[config.mk]
export PLATFORM = asap7
export DESIGN_NAME = branch_predict_ctrl
export DESIGN_NICKNAME = d
export VERILOG_FILES = /design/src/rtl/bp_pkg.sv /design/src/rtl/bp_bht.sv /design/src/rtl/branch_predict_ctrl.sv
export SDC_FILE = /design/constraint.sdc
export NUM_CORES = 1
export LEC_CHECK = 0
export ABC_AREA = 1
export BUFFER_PORTS_ARGS = -buffer_cell BUFx2_ASAP7_75t_R
export CORE_MARGIN = 1.2
export CORE_UTILIZATION = 39
export CORNER = TC
export DETAILED_ROUTE_END_ITERATION = 8
export PLACE_DENSITY = 0.65
export SYNTH_ARGS = -nofsm -noshare
export SYNTH_HDL_FRONTEND = slang
export SYNTH_HIERARCHICAL = 1
export SYNTH_MINIMUM_KEEP_SIZE = 0
export SYNTH_SLANG_ARGS = --single-unit
[constraint.sdc]
# times in ps, capacitances in fF
create_clock -name clk -period 405 [get_ports clk]
set_clock_uncertainty 15 [all_clocks]
set_input_delay 20.25 -clock clk [delete_from_list [all_inputs] [get_ports clk]]
set_output_delay 20.25 -clock clk [all_outputs]
set_load 5 [all_outputs]
[src/rtl/bp_pkg.sv]
// Shared constants, state type and counter helper for the branch predictor.
package bp_pkg;

    localparam logic [1:0] SNT = 2'b00;
    localparam logic [1:0] WNT = 2'b01;
    localparam logic [1:0] WT  = 2'b10;
    localparam logic [1:0] ST  = 2'b11;

    typedef enum logic {
        RUN   = 1'b0,
        CLEAR = 1'b1
    } bp_state_e;

    // Two-bit saturating counter step towards the observed outcome.
    function automatic logic [1:0] sat2_next(input logic [1:0] ctr, input logic taken);
        if (taken) begin
            return (ctr == ST) ? ST : ctr + 2'd1;
        end
        return (ctr == SNT) ? SNT : ctr - 2'd1;
    endfunction

endpackage

[src/rtl/bp_bht.sv]
// Branch history table: 2^IDX_W two-bit counters, two async read ports
// (fetch lookup, resolve lookup) and one synchronous write port.
module bp_bht
    import bp_pkg::*;
#(
    parameter int IDX_W = 4
) (
    input  logic             clk,
    input  logic             rst_n,
    input  logic [IDX_W-1:0] rd_idx,
    output logic [1:0]       rd_ctr,
    input  logic [IDX_W-1:0] upd_idx,
    output logic [1:0]       upd_ctr,
    input  logic             wr_en,
    input  logic [IDX_W-1:0] wr_idx,
    input  logic [1:0]       wr_ctr
);

    localparam int DEPTH = 1 << IDX_W;

    logic [1:0] bht_q [DEPTH];

    generate
        for (genvar gi = 0; gi < DEPTH; gi++) begin : g_entry
            logic [1:0] ent_d;

            always_comb begin
                ent_d = bht_q[gi];
                if (wr_en && (wr_idx == IDX_W'(gi))) begin
                    ent_d = wr_ctr;
                end
            end

            always_ff @(posedge clk or negedge rst_n) begin
                if (!rst_n) begin
                    bht_q[gi] <= WNT;
                end else begin
                    bht_q[gi] <= ent_d;
                end
            end
        end
    endgenerate

    // No write-to-read bypass: same-cycle reads see the old counter.
    assign rd_ctr  = bht_q[rd_idx];
    assign upd_ctr = bht_q[upd_idx];

endmodule

[src/rtl/branch_predict_ctrl.sv]
// Dynamic 2-bit branch predictor with mispredict flush/redirect,
// table-clear sweep and branch statistics.
module branch_predict_ctrl
    import bp_pkg::*;
#(
    parameter int IDX_W = 4,
    parameter int PC_W  = 32,
    parameter int CNT_W = 16
) (
    input  logic             clk,
    input  logic             rst_n,
    input  logic             pred_en,
    input  logic [PC_W-1:0]  if_pc,
    output logic             pred_taken,
    input  logic             mem_valid,
    input  logic             mem_is_branch,
    input  logic [PC_W-1:0]  mem_pc,
    input  logic [PC_W-1:0]  mem_target,
    input  logic             mem_taken,
    input  logic             mem_pred,
    input  logic             bht_clr,
    output logic             bht_busy,
    output logic             ifidflush,
    output logic             idexflush,
    output logic             exmemflush,
    output logic             redirect_valid,
    output logic [PC_W-1:0]  redirect_pc,
    output logic [CNT_W-1:0] br_cnt,
    output logic [CNT_W-1:0] mis_cnt
);

    bp_state_e        state_q, state_d;
    logic [IDX_W-1:0] clr_ptr_q, clr_ptr_d;
    logic [CNT_W-1:0] br_cnt_q, br_cnt_d;
    logic [CNT_W-1:0] mis_cnt_q, mis_cnt_d;

    logic [IDX_W-1:0] rd_idx, mem_idx, wr_idx;
    logic [1:0]       rd_ctr, upd_ctr, wr_ctr;
    logic             wr_en;
    logic             res, mis;
    logic             unused_pc_bits;

    assign rd_idx  = if_pc[IDX_W+1:2];
    assign mem_idx = mem_pc[IDX_W+1:2];
    assign unused_pc_bits = ^{if_pc[PC_W-1:IDX_W+2], if_pc[1:0]};

    assign res = mem_valid & mem_is_branch;
    assign mis = res & (mem_taken != mem_pred);

    bp_bht #(
        .IDX_W (IDX_W)
    ) u_bht (
        .clk     (clk),
        .rst_n   (rst_n),
        .rd_idx  (rd_idx),
        .rd_ctr  (rd_ctr),
        .upd_idx (mem_idx),
        .upd_ctr (upd_ctr),
        .wr_en   (wr_en),
        .wr_idx  (wr_idx),
        .wr_ctr  (wr_ctr)
    );

    always_comb begin
        state_d   = state_q;
        clr_ptr_d = clr_ptr_q;
        br_cnt_d  = br_cnt_q;
        mis_cnt_d = mis_cnt_q;
        wr_en     = 1'b0;
        wr_idx    = mem_idx;
        wr_ctr    = sat2_next(upd_ctr, mem_taken);

        if (bht_clr) begin
            // A clear request always (re)starts the sweep and drops this cycle's event.
            state_d   = CLEAR;
            clr_ptr_d = '0;
            br_cnt_d  = '0;
            mis_cnt_d = '0;
        end else begin
            if (res && (br_cnt_q != '1)) begin
                br_cnt_d = br_cnt_q + CNT_W'(1);
            end
            if (mis && (mis_cnt_q != '1)) begin
                mis_cnt_d = mis_cnt_q + CNT_W'(1);
            end

            if (state_q == CLEAR) begin
                wr_en     = 1'b1;
                wr_idx    = clr_ptr_q;
                wr_ctr    = WNT;
                clr_ptr_d = clr_ptr_q + IDX_W'(1);
                if (clr_ptr_q == '1) begin
                    state_d = RUN;
                end
            end else if (res) begin
                wr_en = 1'b1;
            end
        end
    end

    always_ff @(posedge clk or negedge rst_n) begin
        if (!rst_n) begin
            state_q   <= RUN;
            clr_ptr_q <= '0;
            br_cnt_q  <= '0;
            mis_cnt_q <= '0;
        end else begin
            state_q   <= state_d;
            clr_ptr_q <= clr_ptr_d;
            br_cnt_q  <= br_cnt_d;
            mis_cnt_q <= mis_cnt_d;
        end
    end

    assign bht_busy   = (state_q == CLEAR);
    assign pred_taken = pred_en & ~bht_busy & rd_ctr[1];

    assign ifidflush      = mis;
    assign idexflush      = mis;
    assign exmemflush     = mis;
    assign redirect_valid = mis;
    assign redirect_pc    = mis ? (mem_taken ? mem_target : mem_pc + PC_W'(4)) : '0;

    assign br_cnt  = br_cnt_q;
    assign mis_cnt = mis_cnt_q;

endmodule

[asap7_excerpts/config.mk]
# Excerpt of asap7/config.mk
# The design's config.mk overrides what is set with ?=.
export DONT_USE_CELLS          = *x1p*_ASAP7* *xp*_ASAP7*
export DONT_USE_CELLS          += SDF* ICG*
export IO_PLACER_H             ?= M4
export IO_PLACER_V             ?= M5
export MIN_ROUTING_LAYER       ?= M2
export MIN_CLK_ROUTING_LAYER   ?= M4
export MAX_ROUTING_LAYER       ?= M7
[asap7_excerpts/tech.lef]
# Excerpt of asap7/lef/asap7_tech_1x_201209.lef
LAYER M1
  TYPE ROUTING ;
  DIRECTION VERTICAL ;
  PITCH 0.036 ;
  WIDTH 0.018 ;
END M1
LAYER M2
  TYPE ROUTING ;
  DIRECTION HORIZONTAL ;
  WIDTH 0.018 ;
  PITCH 0.045 0.036 ;
END M2
LAYER M3
  TYPE ROUTING ;
  DIRECTION VERTICAL ;
  PITCH 0.036 ;
  WIDTH 0.018 ;
END M3
LAYER M4
  TYPE ROUTING ;
  DIRECTION HORIZONTAL ;
  PITCH 0.048 ;
  WIDTH 0.024 ;
END M4
LAYER M5
  TYPE ROUTING ;
  DIRECTION VERTICAL ;
  PITCH 0.048 ;
  WIDTH 0.024 ;
END M5
LAYER M6
  TYPE ROUTING ;
  DIRECTION HORIZONTAL ;
  PITCH 0.064 ;
  WIDTH 0.032 ;
END M6
LAYER M7
  TYPE ROUTING ;
  DIRECTION VERTICAL ;
  PITCH 0.064 ;
  WIDTH 0.032 ;
  TYPE ROUTING ;
  DIRECTION VERTICAL ;
END M7
# Excerpt of asap7/lef/asap7sc7p5t_28_R_1x_220121a.lef
SITE asap7sc7p5t
  CLASS CORE ;
  SIZE 0.054 BY 0.270 ;
END asap7sc7p5t
[asap7_excerpts/setRC.tcl]
# Excerpt of asap7/setRC.tcl
# Resistance in kohm and capacitance in fF, per um of wire. Final timing uses extracted values instead.
set_layer_rc -layer M2 -resistance 4.62311E-02 -capacitance 1.84542E-01
set_layer_rc -layer M3 -resistance 3.63251E-02 -capacitance 1.53955E-01
set_layer_rc -layer M4 -resistance 2.03083E-02 -capacitance 1.89434E-01
set_layer_rc -layer M5 -resistance 1.93005E-02 -capacitance 1.71593E-01
set_layer_rc -layer M6 -resistance 1.18619E-02 -capacitance 1.76146E-01
set_layer_rc -layer M7 -resistance 1.25311E-02 -capacitance 1.47030E-01
set_wire_rc -signal -resistance 3.23151E-02 -capacitance 1.73323E-01
set_wire_rc -clock -resistance 5.13971E-02 -capacitance 1.44549E-01
[asap7_excerpts/cells.lib]
/* An excerpt, not the whole library; the values are those that the flow read. Cells: for some kinds
   of gate, the type with the most instances after synthesis of the first run. It also covers part
   of the worst setup path after layout of the first run. Delay tables are given for some arcs of
   that path, cut to the rows and columns near its slews and loads. Of an arc's conditions, only
   those that set its delay on the path are kept. All files have the units and conditions of the
   first. Everything else is left out. */
/* asap7/lib/NLDM/asap7sc7p5t_AO_RVT_TT_nldm_211120.lib.gz */
library (asap7sc7p5t_AO_RVT_TT_nldm_211120) {
  delay_model : table_lookup;
  capacitive_load_unit (1,ff);
  leakage_power_unit : "1pW";
  time_unit : "1ps";
  voltage_unit : "1V";
  nom_temperature : 25;
  nom_voltage : 0.7;
  operating_conditions (PVT_0P7V_25C) {
    process : 1;
    temperature : 25;
    voltage : 0.7;
  }
  lu_table_template (delay_template_7x7_x1) {
    variable_1 : input_net_transition;
    variable_2 : total_output_net_capacitance;
  }
  cell (AO21x1_ASAP7_75t_R) {
    area : 0.08748;
    pin (Y) {
      direction : output;
      function : "(A1 * A2) + (B)";
      timing () {
        related_pin : "A2";
        timing_sense : positive_unate;
        timing_type : combinational;
        cell_fall (delay_template_7x7_x1) {
          index_1 ("20, 40");
          index_2 ("1.44, 2.88, 5.76");
          values ( \
            "26.3504, 31.5679, 41.2373", \
            "31.4172, 36.8163, 46.514" \
          );
        }
      }
    }
    pin (A1) {
      direction : input;
      capacitance : 0.556025;
      rise_capacitance : 0.556025;
      fall_capacitance : 0.547479;
    }
    pin (A2) {
      direction : input;
      capacitance : 0.57002;
      rise_capacitance : 0.57002;
      fall_capacitance : 0.56961;
    }
    pin (B) {
      direction : input;
      capacitance : 0.570737;
      rise_capacitance : 0.56451;
      fall_capacitance : 0.570737;
    }
  }
  cell (AOI21x1_ASAP7_75t_R) {
    area : 0.11664;
    leakage_power () {
      value : 126.959;
    }
    pin (Y) {
      direction : output;
      function : "(!A1 * !B) + (!A2 * !B)";
    }
    pin (A1) {
      direction : input;
      capacitance : 1.11252;
      rise_capacitance : 1.09883;
      fall_capacitance : 1.11252;
    }
    pin (A2) {
      direction : input;
      capacitance : 0.963289;
      rise_capacitance : 0.963289;
      fall_capacitance : 0.962465;
    }
    pin (B) {
      direction : input;
      capacitance : 1.13437;
      rise_capacitance : 1.13437;
      fall_capacitance : 1.1324;
    }
  }
}
/* asap7/lib/NLDM/asap7sc7p5t_INVBUF_RVT_TT_nldm_220122.lib.gz */
library (asap7sc7p5t_INVBUF_RVT_TT_nldm_211120) {
  lu_table_template (delay_template_7x7_x1) {
    variable_1 : input_net_transition;
    variable_2 : total_output_net_capacitance;
  }
  cell (INVx1_ASAP7_75t_R) {
    area : 0.04374;
    leakage_power () {
      value : 51.1588;
    }
    pin (Y) {
      direction : output;
      function : "!A";
      timing () {
        related_pin : "A";
        timing_sense : negative_unate;
        timing_type : combinational;
        cell_fall (delay_template_7x7_x1) {
          index_1 ("20, 40, 80");
          index_2 ("2.88, 5.76, 11.52");
          values ( \
            "18.4017, 27.697, 46.399", \
            "24.5832, 35.049, 53.655", \
            "33.1966, 47.1425, 68.0362" \
          );
        }
      }
    }
    pin (A) {
      direction : input;
      capacitance : 0.619928;
      rise_capacitance : 0.619928;
      fall_capacitance : 0.619647;
    }
  }
}
/* asap7/lib/NLDM/asap7sc7p5t_OA_RVT_TT_nldm_211120.lib.gz */
library (asap7sc7p5t_OA_RVT_TT_nldm_211120) {
  lu_table_template (delay_template_7x7_x1) {
    variable_1 : input_net_transition;
    variable_2 : total_output_net_capacitance;
  }
  cell (OA21x2_ASAP7_75t_R) {
    area : 0.10206;
    pin (Y) {
      direction : output;
      function : "(A1 * B) + (A2 * B)";
      timing () {
        related_pin : "B";
        timing_sense : positive_unate;
        timing_type : combinational;
        when : "(A1 * !A2)";
        cell_rise (delay_template_7x7_x1) {
          index_1 ("10, 20, 40");
          index_2 ("1.44, 2.88");
          values ( \
            "22.9436, 26.6196", \
            "25.2324, 28.9025", \
            "29.2952, 33.0099" \
          );
        }
      }
    }
    pin (A1) {
      direction : input;
      capacitance : 0.554684;
      rise_capacitance : 0.547145;
      fall_capacitance : 0.554684;
    }
    pin (A2) {
      direction : input;
      capacitance : 0.584891;
      rise_capacitance : 0.583924;
      fall_capacitance : 0.584891;
    }
    pin (B) {
      direction : input;
      capacitance : 0.572654;
      rise_capacitance : 0.572654;
      fall_capacitance : 0.565111;
    }
  }
}
/* asap7/lib/NLDM/asap7sc7p5t_SEQ_RVT_TT_nldm_220123.lib */
library (asap7sc7p5t_SEQ_RVT_TT_nldm_220123) {
  cell (DFFASRHQNx1_ASAP7_75t_R) {
    area : 0.37908;
    leakage_power () {
      value : 288.555;
    }
    pin (QN) {
      direction : output;
      function : "IQN";
    }
    pin (CLK) {
      direction : input;
      capacitance : 0.462899;
      rise_capacitance : 0.462899;
      fall_capacitance : 0.461096;
    }
    pin (D) {
      direction : input;
      capacitance : 0.561679;
      rise_capacitance : 0.561679;
      fall_capacitance : 0.558755;
    }
    pin (RESETN) {
      direction : input;
      capacitance : 0.73979;
      rise_capacitance : 0.73979;
      fall_capacitance : 0.737324;
    }
    pin (SETN) {
      direction : input;
      capacitance : 1.07945;
      rise_capacitance : 1.07724;
      fall_capacitance : 1.07945;
    }
    ff (IQN,IQNN) {
      clear : "!SETN";
      clocked_on : "CLK";
      next_state : "!D";
      preset : "!RESETN";
    }
  }
}
/* asap7/lib/NLDM/asap7sc7p5t_SIMPLE_RVT_TT_nldm_211120.lib.gz */
library (asap7sc7p5t_SIMPLE_RVT_TT_nldm_211120) {
  lu_table_template (delay_template_7x7_x1) {
    variable_1 : input_net_transition;
    variable_2 : total_output_net_capacitance;
  }
  cell (NAND2x1_ASAP7_75t_R) {
    area : 0.08748;
    leakage_power () {
      value : 91.2355;
    }
    pin (Y) {
      direction : output;
      function : "(!A) + (!B)";
      timing () {
        related_pin : "B";
        timing_sense : negative_unate;
        timing_type : combinational;
        cell_rise (delay_template_7x7_x1) {
          index_1 ("20, 40, 80");
          index_2 ("0.72, 1.44");
          values ( \
            "13.3084, 16.7799", \
            "17.7759, 22.5123", \
            "24.1527, 30.6965" \
          );
        }
      }
    }
    pin (A) {
      direction : input;
      capacitance : 0.990183;
      rise_capacitance : 0.990183;
      fall_capacitance : 0.953971;
    }
    pin (B) {
      direction : input;
      capacitance : 0.990331;
      rise_capacitance : 0.988843;
      fall_capacitance : 0.990331;
    }
  }
  cell (NOR2x1_ASAP7_75t_R) {
    area : 0.08748;
    leakage_power () {
      value : 82.0628;
    }
    pin (Y) {
      direction : output;
      function : "(!A * !B)";
      timing () {
        related_pin : "A";
        timing_sense : negative_unate;
        timing_type : combinational;
        cell_rise (delay_template_7x7_x1) {
          index_1 ("40, 80");
          index_2 ("2.88, 5.76, 11.52");
          values ( \
            "27.3509, 39.1046, 61.6119", \
            "34.468, 48.3573, 72.3288" \
          );
        }
      }
    }
    pin (A) {
      direction : input;
      capacitance : 1.00136;
      rise_capacitance : 0.963743;
      fall_capacitance : 1.00136;
    }
    pin (B) {
      direction : input;
      capacitance : 1.01718;
      rise_capacitance : 1.01718;
      fall_capacitance : 1.01471;
    }
  }
}
Cells and area after synthesis of the first run, for the excerpt's cell types.
Cells by type: NAND2x1 (number 172, area 15.047 um2); NOR2x1 (number 94, area 8.223 um2); INVx1 (number 91, area 3.980 um2); AOI21x1 (number 87, area 10.148 um2); DFFASRHQNx1 (number 69, area 26.157 um2); OA21x2 (number 64, area 6.532 um2); AO21x1 (number 27, area 2.362 um2); types not in the excerpt (26) (number 216, area 25.982 um2); total (number 820, area 98.430 um2).

Cell delays on the worst setup path of the routed design of the first run. Loads are pin plus wire capacitance. Wire resistance can move a delay away from a plain table lookup.

Path type: reg-to-reg. Launch clock arrival: 63.5 ps.

Arc by arc: DFFASRHQNx1 (pins CLK->QN, edge in and out rise->fall, input wire delay 0.0 ps, input transition 23.5 ps, fanout 4, load capacitance 3.93 fF, arc delay 78.0 ps); NOR2x1 (pins A->Y, edge in and out fall->rise, input wire delay 0.5 ps, input transition 46.6 ps, fanout 8, load capacitance 5.65 fF, arc delay 39.8 ps); INVx1 (pins A->Y, edge in and out rise->fall, input wire delay 0.7 ps, input transition 57.8 ps, fanout 4, load capacitance 3.24 fF, arc delay 29.9 ps); AO21x1 (pins A2->Y, edge in and out fall->fall, input wire delay 0.1 ps, input transition 35.2 ps, fanout 3, load capacitance 2.11 fF, arc delay 32.7 ps); INVx1 (pins A->Y, edge in and out fall->rise, input wire delay 0.1 ps, input transition 20.2 ps, fanout 2, load capacitance 1.26 fF, arc delay 14.4 ps); AND3x1 (pins A->Y, edge in and out rise->rise, input wire delay 0.1 ps, input transition 16.5 ps, fanout 5, load capacitance 5.52 fF, arc delay 45.8 ps); NAND2x1 (pins B->Y, edge in and out rise->fall, input wire delay 0.6 ps, input transition 55.4 ps, fanout 4, load capacitance 3.81 fF, arc delay 29.2 ps); NAND2x1 (pins B->Y, edge in and out fall->rise, input wire delay 0.3 ps, input transition 37.5 ps, fanout 1, load capacitance 0.76 fF, arc delay 17.4 ps); OA21x2 (pins B->Y, edge in and out rise->rise, input wire delay 0.1 ps, input transition 19.3 ps, fanout 1, load capacitance 1.04 fF, arc delay 24.0 ps).

Arrival time: 377.2 ps. Data required time: 437.2 ps. Slack: 60.0 ps.

==> results by group, run 1 <==
Detailed routing
  • Top layer in use: M5
  • Initial drt markers: 68
  • Routed via count: 7179
  • Remaining DRCs: 0
  • First-pass iteration count of the detailed router: 2
  • WL per Instance: 1.88 µm
  • Detailed Route WL: 2110 µm
  • M4 wire len: 182 µm
  • Final ANT Viol Nets: 0
  • WL M2: 854 µm
  • M3 routed WL: 965 µm
  • Vias per Instance: 6.40

Die
  • Initial Utilization: 39.9%
  • Num rows: 57
  • Vert. Die Dim: 18.0 µm
  • Die area: 326 µm²
  • Core area: 239 µm²
  • Die W: 18.0 µm
  • I/O pin total: 174

Logic synthesis
  • Post-synthesis cell count: 792
  • Avg Cell Area, Syn: 0.121 µm²
  • Synthesized cell area: 95.5 µm²
  • Syn. warnings: 33

Clocking
  • Root buf cell: BUFx4
  • CTS tree: done
  • H-tree depth: 3
  • Worst-Skew Late Latency: 65 ps
  • Sink Count: 69
  • Clk slew on worst S/H paths: 23 ps
  • Clock Tree Buf Depth: 2
  • Number of buffers created by CTS: 9
  • Post-CTS Resized: 0

Critical path
  • Crit path DAT: 377 ps
  • Worst R2R Path Depth: 8
  • Slowest CP cell: DFFASRHQNx1
  • Data required, critical path: 437 ps
  • CP startpoint kind: register
  • CP cell instances: NOR2x1 > INVx1 > AO21x1 > INVx1 > AND3x1 > NAND2x1 > NAND2x1 > OA21x2
  • Worst setup path class: reg2reg
  • Largest fanout on the critical path: 8
  • Crit path capture type: register
  • Slowest stage delay, CP: 78 ps

Pwr
  • Pwr per Cell Area: 4890 nW/µm²
  • Worst vdd ir: 0.00195 V
  • Lkg Pwr: 82.2 nW
  • Final Total Pwr: 546 µW

GRT
  • Global-route wire length before repair: 3360 µm
  • Pin count of the biggest net entering global routing: 34
  • Vias in the first global route: 6675
  • GR Overflow Total: 0
  • Total track usage: 7.95%

Layout
  • Share of cells above drive strength 1: 31.8%
  • Most common cell after layout, fill and taps aside: NAND2x1
  • Area grow syn2layout: 17.0%
  • Post-layout nets: 1107
  • Commonest cells after routing, fill and taps aside: NAND2x1 (165), BUFx2 (151), NOR2x1 (92), INVx1 (91), AOI21x1 (75)
  • N_diodes: 0
  • Final Cell Area: 112 µm²
  • Fin util: 46.7%

Placement
  • I/O Buffers: 145
  • Placed cell areas: 110 µm²
  • Routability Congestion: 0.551
  • Hpwl dp: 1750 µm
  • Place WS: 58.0 ps

Timing
  • Sum Neg Setup Slack: 0 ps
  • Final hold violations: 0
  • Slew Limit Fails: 0
  • Relative slew slack: 64.3%
  • Tmin final: 345 ps
  • Fmax: 2.90 GHz
  • Worst-margin pin slew: 114 ps
  • Period utilization: 85.2%
  • Setup WS post-layout: 60.0 ps
  • Final setup vio count: 0
  • RSZ-0062 raised after global routing: false

Run
  • Maximum capacitance violations: 0

Min path
  • Hold Crit Class: in2reg
  • Min-Delay Path Depth: 4

Run status
  • Run status: finished, final reports clean
## final cells by class
| class | instances | area (µm²) |
|---|---|---|
| clock buffers | 9 | 0.919 |
| clock inverters | 7 | 0.612 |
| fillers | 1303 | 128 |
| inverters | 97 | 4.69 |
| multi-input cells | 593 | 60.7 |
| flip-flops and latches | 69 | 26.2 |
| well taps | 114 | 3.32 |
| tie cells | 69 | 3.02 |
| repair buffers | 164 | 12.3 |
## power by group
part | internal [mW] | leakage, nW | switching [mW]
clock network | 0.0488 | 1.79 | 0.0804
registers | 0.189 | 11.5 | 0.0297
logic | 0.0880 | 69.0 | 0.110
## metal layers
metal / GRT usage [%] / up-vias
M1: - / 2877
M2: 18.7 / 3871
M3: 15.2 / 340
M4: 2.95 / 91
M5: 2.26 / 0
M6: 0 / 0
M7: 0 / -
## state kept, by name, summed over array words and instances (netlist names)
register,count
bht_busy,1
clr_ptr_q,4
br_cnt,16
u_bht/bht_q,32
mis_cnt,16
## metrics by stage
stage | cells | hold WS (ps)
after floorplan | 859 | -21.4
after global placement | 1100 | 45.5
after detailed placement | 1100 | 46.9
after CTS | 1121 | 0.0605
after global routing | 1122 | 1.12
final | 1122 | 3.92
## critical path, delay by kind of cell (launching register included)
kind	cells	cell delay [ps]
compound gates	2	57
buf+inv	2	44
flops	1	78
simple gates	4	132
## final timing paths
check,slack [ps],from,endpoint
setup / recovery,60,bht_busy,u_bht/bht_q[28]
hold / removal,4,mem_valid,br_cnt[15]
setup reg to reg,60,bht_busy,u_bht/bht_q[28]
min in group asynchronous,13,rst_n,u_bht/bht_q[28]
hold reg to reg,46,br_cnt[5],br_cnt[5]
max in group asynchronous,270,rst_n,mis_cnt[2]
## timing repair
action                                 4_1_cts  5_1_grt
endpoints found under the hold margin       30        1
hold buffers                                 5        1
setup buffers                                0        0
No activity file was read; power rests on OpenSTA's default activity.
==> inputs of run 2 (changes only) <==
Settings changed: MAX_ROUTING_LAYER set to M5.
==> run 2 against run 1 <==
  * Worst setup slack got worse by 2.9 ps
  * Power increased by 2.1%
  * Critical path depth unchanged
  * Non-clock buffer count decreased by 1
  * Clock-buffer cell count increased by 1
  * Maximum frequency decreased by 0.84%
  * Die area unchanged
  * Combinational power about the same
  * Largest cell class unchanged
==> results by group, run 2 (synthesis results as in run 1) <==
Die
  • I/O pin total: 174
  • Die area: 326 µm²
  • Num rows: 57
  • Core area: 239 µm²
  • Die W: 18.0 µm
  • Initial Utilization: 39.9%
  • Vert. Die Dim: 18.0 µm

Min path
  • Hold Crit Class: in2reg
  • HP Start: mem_is_branch

Detailed routing
  • Routed via count: 7183
  • Initial drt markers: 93
  • WL per Instance: 1.90 µm
  • Final ANT Viol Nets: 0
  • Detailed Route WL: 2130 µm
  • Vias per Instance: 6.41
  • First-pass iteration count of the detailed router: 3
  • Remaining DRCs: 0

Clocking
  • Clk slew on worst S/H paths: 24 ps
  • Post-CTS Resized: 0
  • Number of setup buffers added after CTS: 0
  • Clock Tree Buf Depth: 2
  • CTS tree: done
  • Worst-Skew Late Latency: 67 ps
  • Number of buffers created by CTS: 9
  • Hold Buf Count CTS: 5
  • Root buf cell: BUFx4
  • Sink Count: 69
  • H-tree depth: 3

GRT
  • GR Overflow Total: 0
  • Total track usage: 10.4%
  • Vias in the first global route: 6736
  • Global-route wire length before repair: 3360 µm
  • Pin count of the biggest net entering global routing: 34

Placement
  • Hpwl dp: 1740 µm
  • Cell count after placement: 1100
  • I/O Buffers: 145
  • Placed cell areas: 110 µm²
  • Routability Congestion: 0.595

Critical path
  • Crit path capture type: register
  • Worst setup path class: reg2reg
  • CP startpoint kind: register
  • Worst Setup SP: bht_busy
  • Data required, critical path: 437 ps
  • Largest fanout on the critical path: 8
  • Crit path DAT: 380 ps
  • R2R Path Start: bht_busy

Run status
  • Run status: finished, final reports clean

Layout
  • Final Cell Area: 112 µm²
  • Largest Register: u_bht/bht_q
  • Reg area: 26.2 µm²
  • Post-layout nets: 1106
  • FILL cells: 1354
  • Largest register FFs: 32
  • Most common cell after layout, fill and taps aside: NAND2x1
  • Area occupied by multi-input gates: 60.7 µm²
  • Area grow syn2layout: 17.1%
  • Commonest cells after routing, fill and taps aside: NAND2x1 (165), BUFx2 (150), NOR2x1 (92), INVx1 (91), AOI21x1 (75)
  • Share of cells above drive strength 1: 31.8%
  • N_diodes: 0
  • Finished Layout Cells: 1121

Timing
  • Hold Slack: 3.66 ps
  • Slew Limit Fails: 0
  • Final hold violations: 0
  • Final setup vio count: 0
  • Sum Neg Setup Slack: 0 ps
  • Period utilization: 85.9%
  • Relative slew slack: 63.3%
  • RSZ-0062 raised after global routing: false
  • Fmax: 2.87 GHz
  • Worst-margin pin slew: 117 ps
  • Tmin final: 348 ps

Pwr
  • Worst vdd ir: 0.00181 V
  • Switching power: 222 µW
  • Internal: 335 µW
  • Gate power share: 35.6%
  • Share of power burned in registers: 39.2%
  • Final Total Pwr: 557 µW
  • Pwr per Cell Area: 4990 nW/µm²
  • Lkg Pwr: 82.4 nW
  • Clock power frac: 25.2%
  • Net Sw Frac: 39.8%

Run
  • Maximum capacitance violations: 0
-- run 2: power by group through the flow --
stage	clock [mW]	combinational, mW	sequential [mW]
CTS	0.143	0.199	0.219
finish	0.141	0.198	0.218
floorplan	0	0.163	0.219
global placement	0	0.196	0.223
detailed placement	0	0.197	0.224
global route	0.150	0.209	0.221
-- run 2: final cells by class --
class                      count  share of cell area (%)
multi-input combinational    593                    54.3
sequential                    69                    23.4
timing repair buffer         163                    10.9
inverter                      97                    4.20
tap                          114                    2.97
tie                           69                    2.70
clock buffer                  10                    1.00
clock inverter                 6                   0.496
-- run 2: worst paths after layout --
path	to	slack, ps	cells past startpoint
worst max register to register	u_bht/bht_q[28]	57	8
min in group asynchronous	u_bht/bht_q[14]	13	4
max in group asynchronous	clr_ptr_q[0]	272	5
worst min-delay path	br_cnt[15]	4	4
worst max-delay path	u_bht/bht_q[28]	57	8
worst min register to register	br_cnt[8]	45	1
-- run 2: critical path: stages, from the launching register on --
cell         delay, ps
DFFASRHQNx1         79
NOR2x1              40
INVx1               30
AO21x1              32
INVx1               14
AND3x1              46
NAND2x1             30
NAND2x1             18
OA21x2              25
-- run 2: metal layers --
layer,routed length [µm],global-route usage (%),up-vias
M7,0,-,-
M6,0,-,0
M5,122,2.57,0
M4,169,2.98,100
M3,959,14.9,335
M2,881,18.9,3874
M1,-,-,2874
-- run 2: stage by stage --
stage | setup slack [ps] | util (%)
floorplan | 101 | -
global placement | 59.0 | 45.8
detailed placement | 57.7 | 45.8
CTS | 55.7 | 46.7
global route | 44.5 | 46.7
finish | 57.0 | 46.7
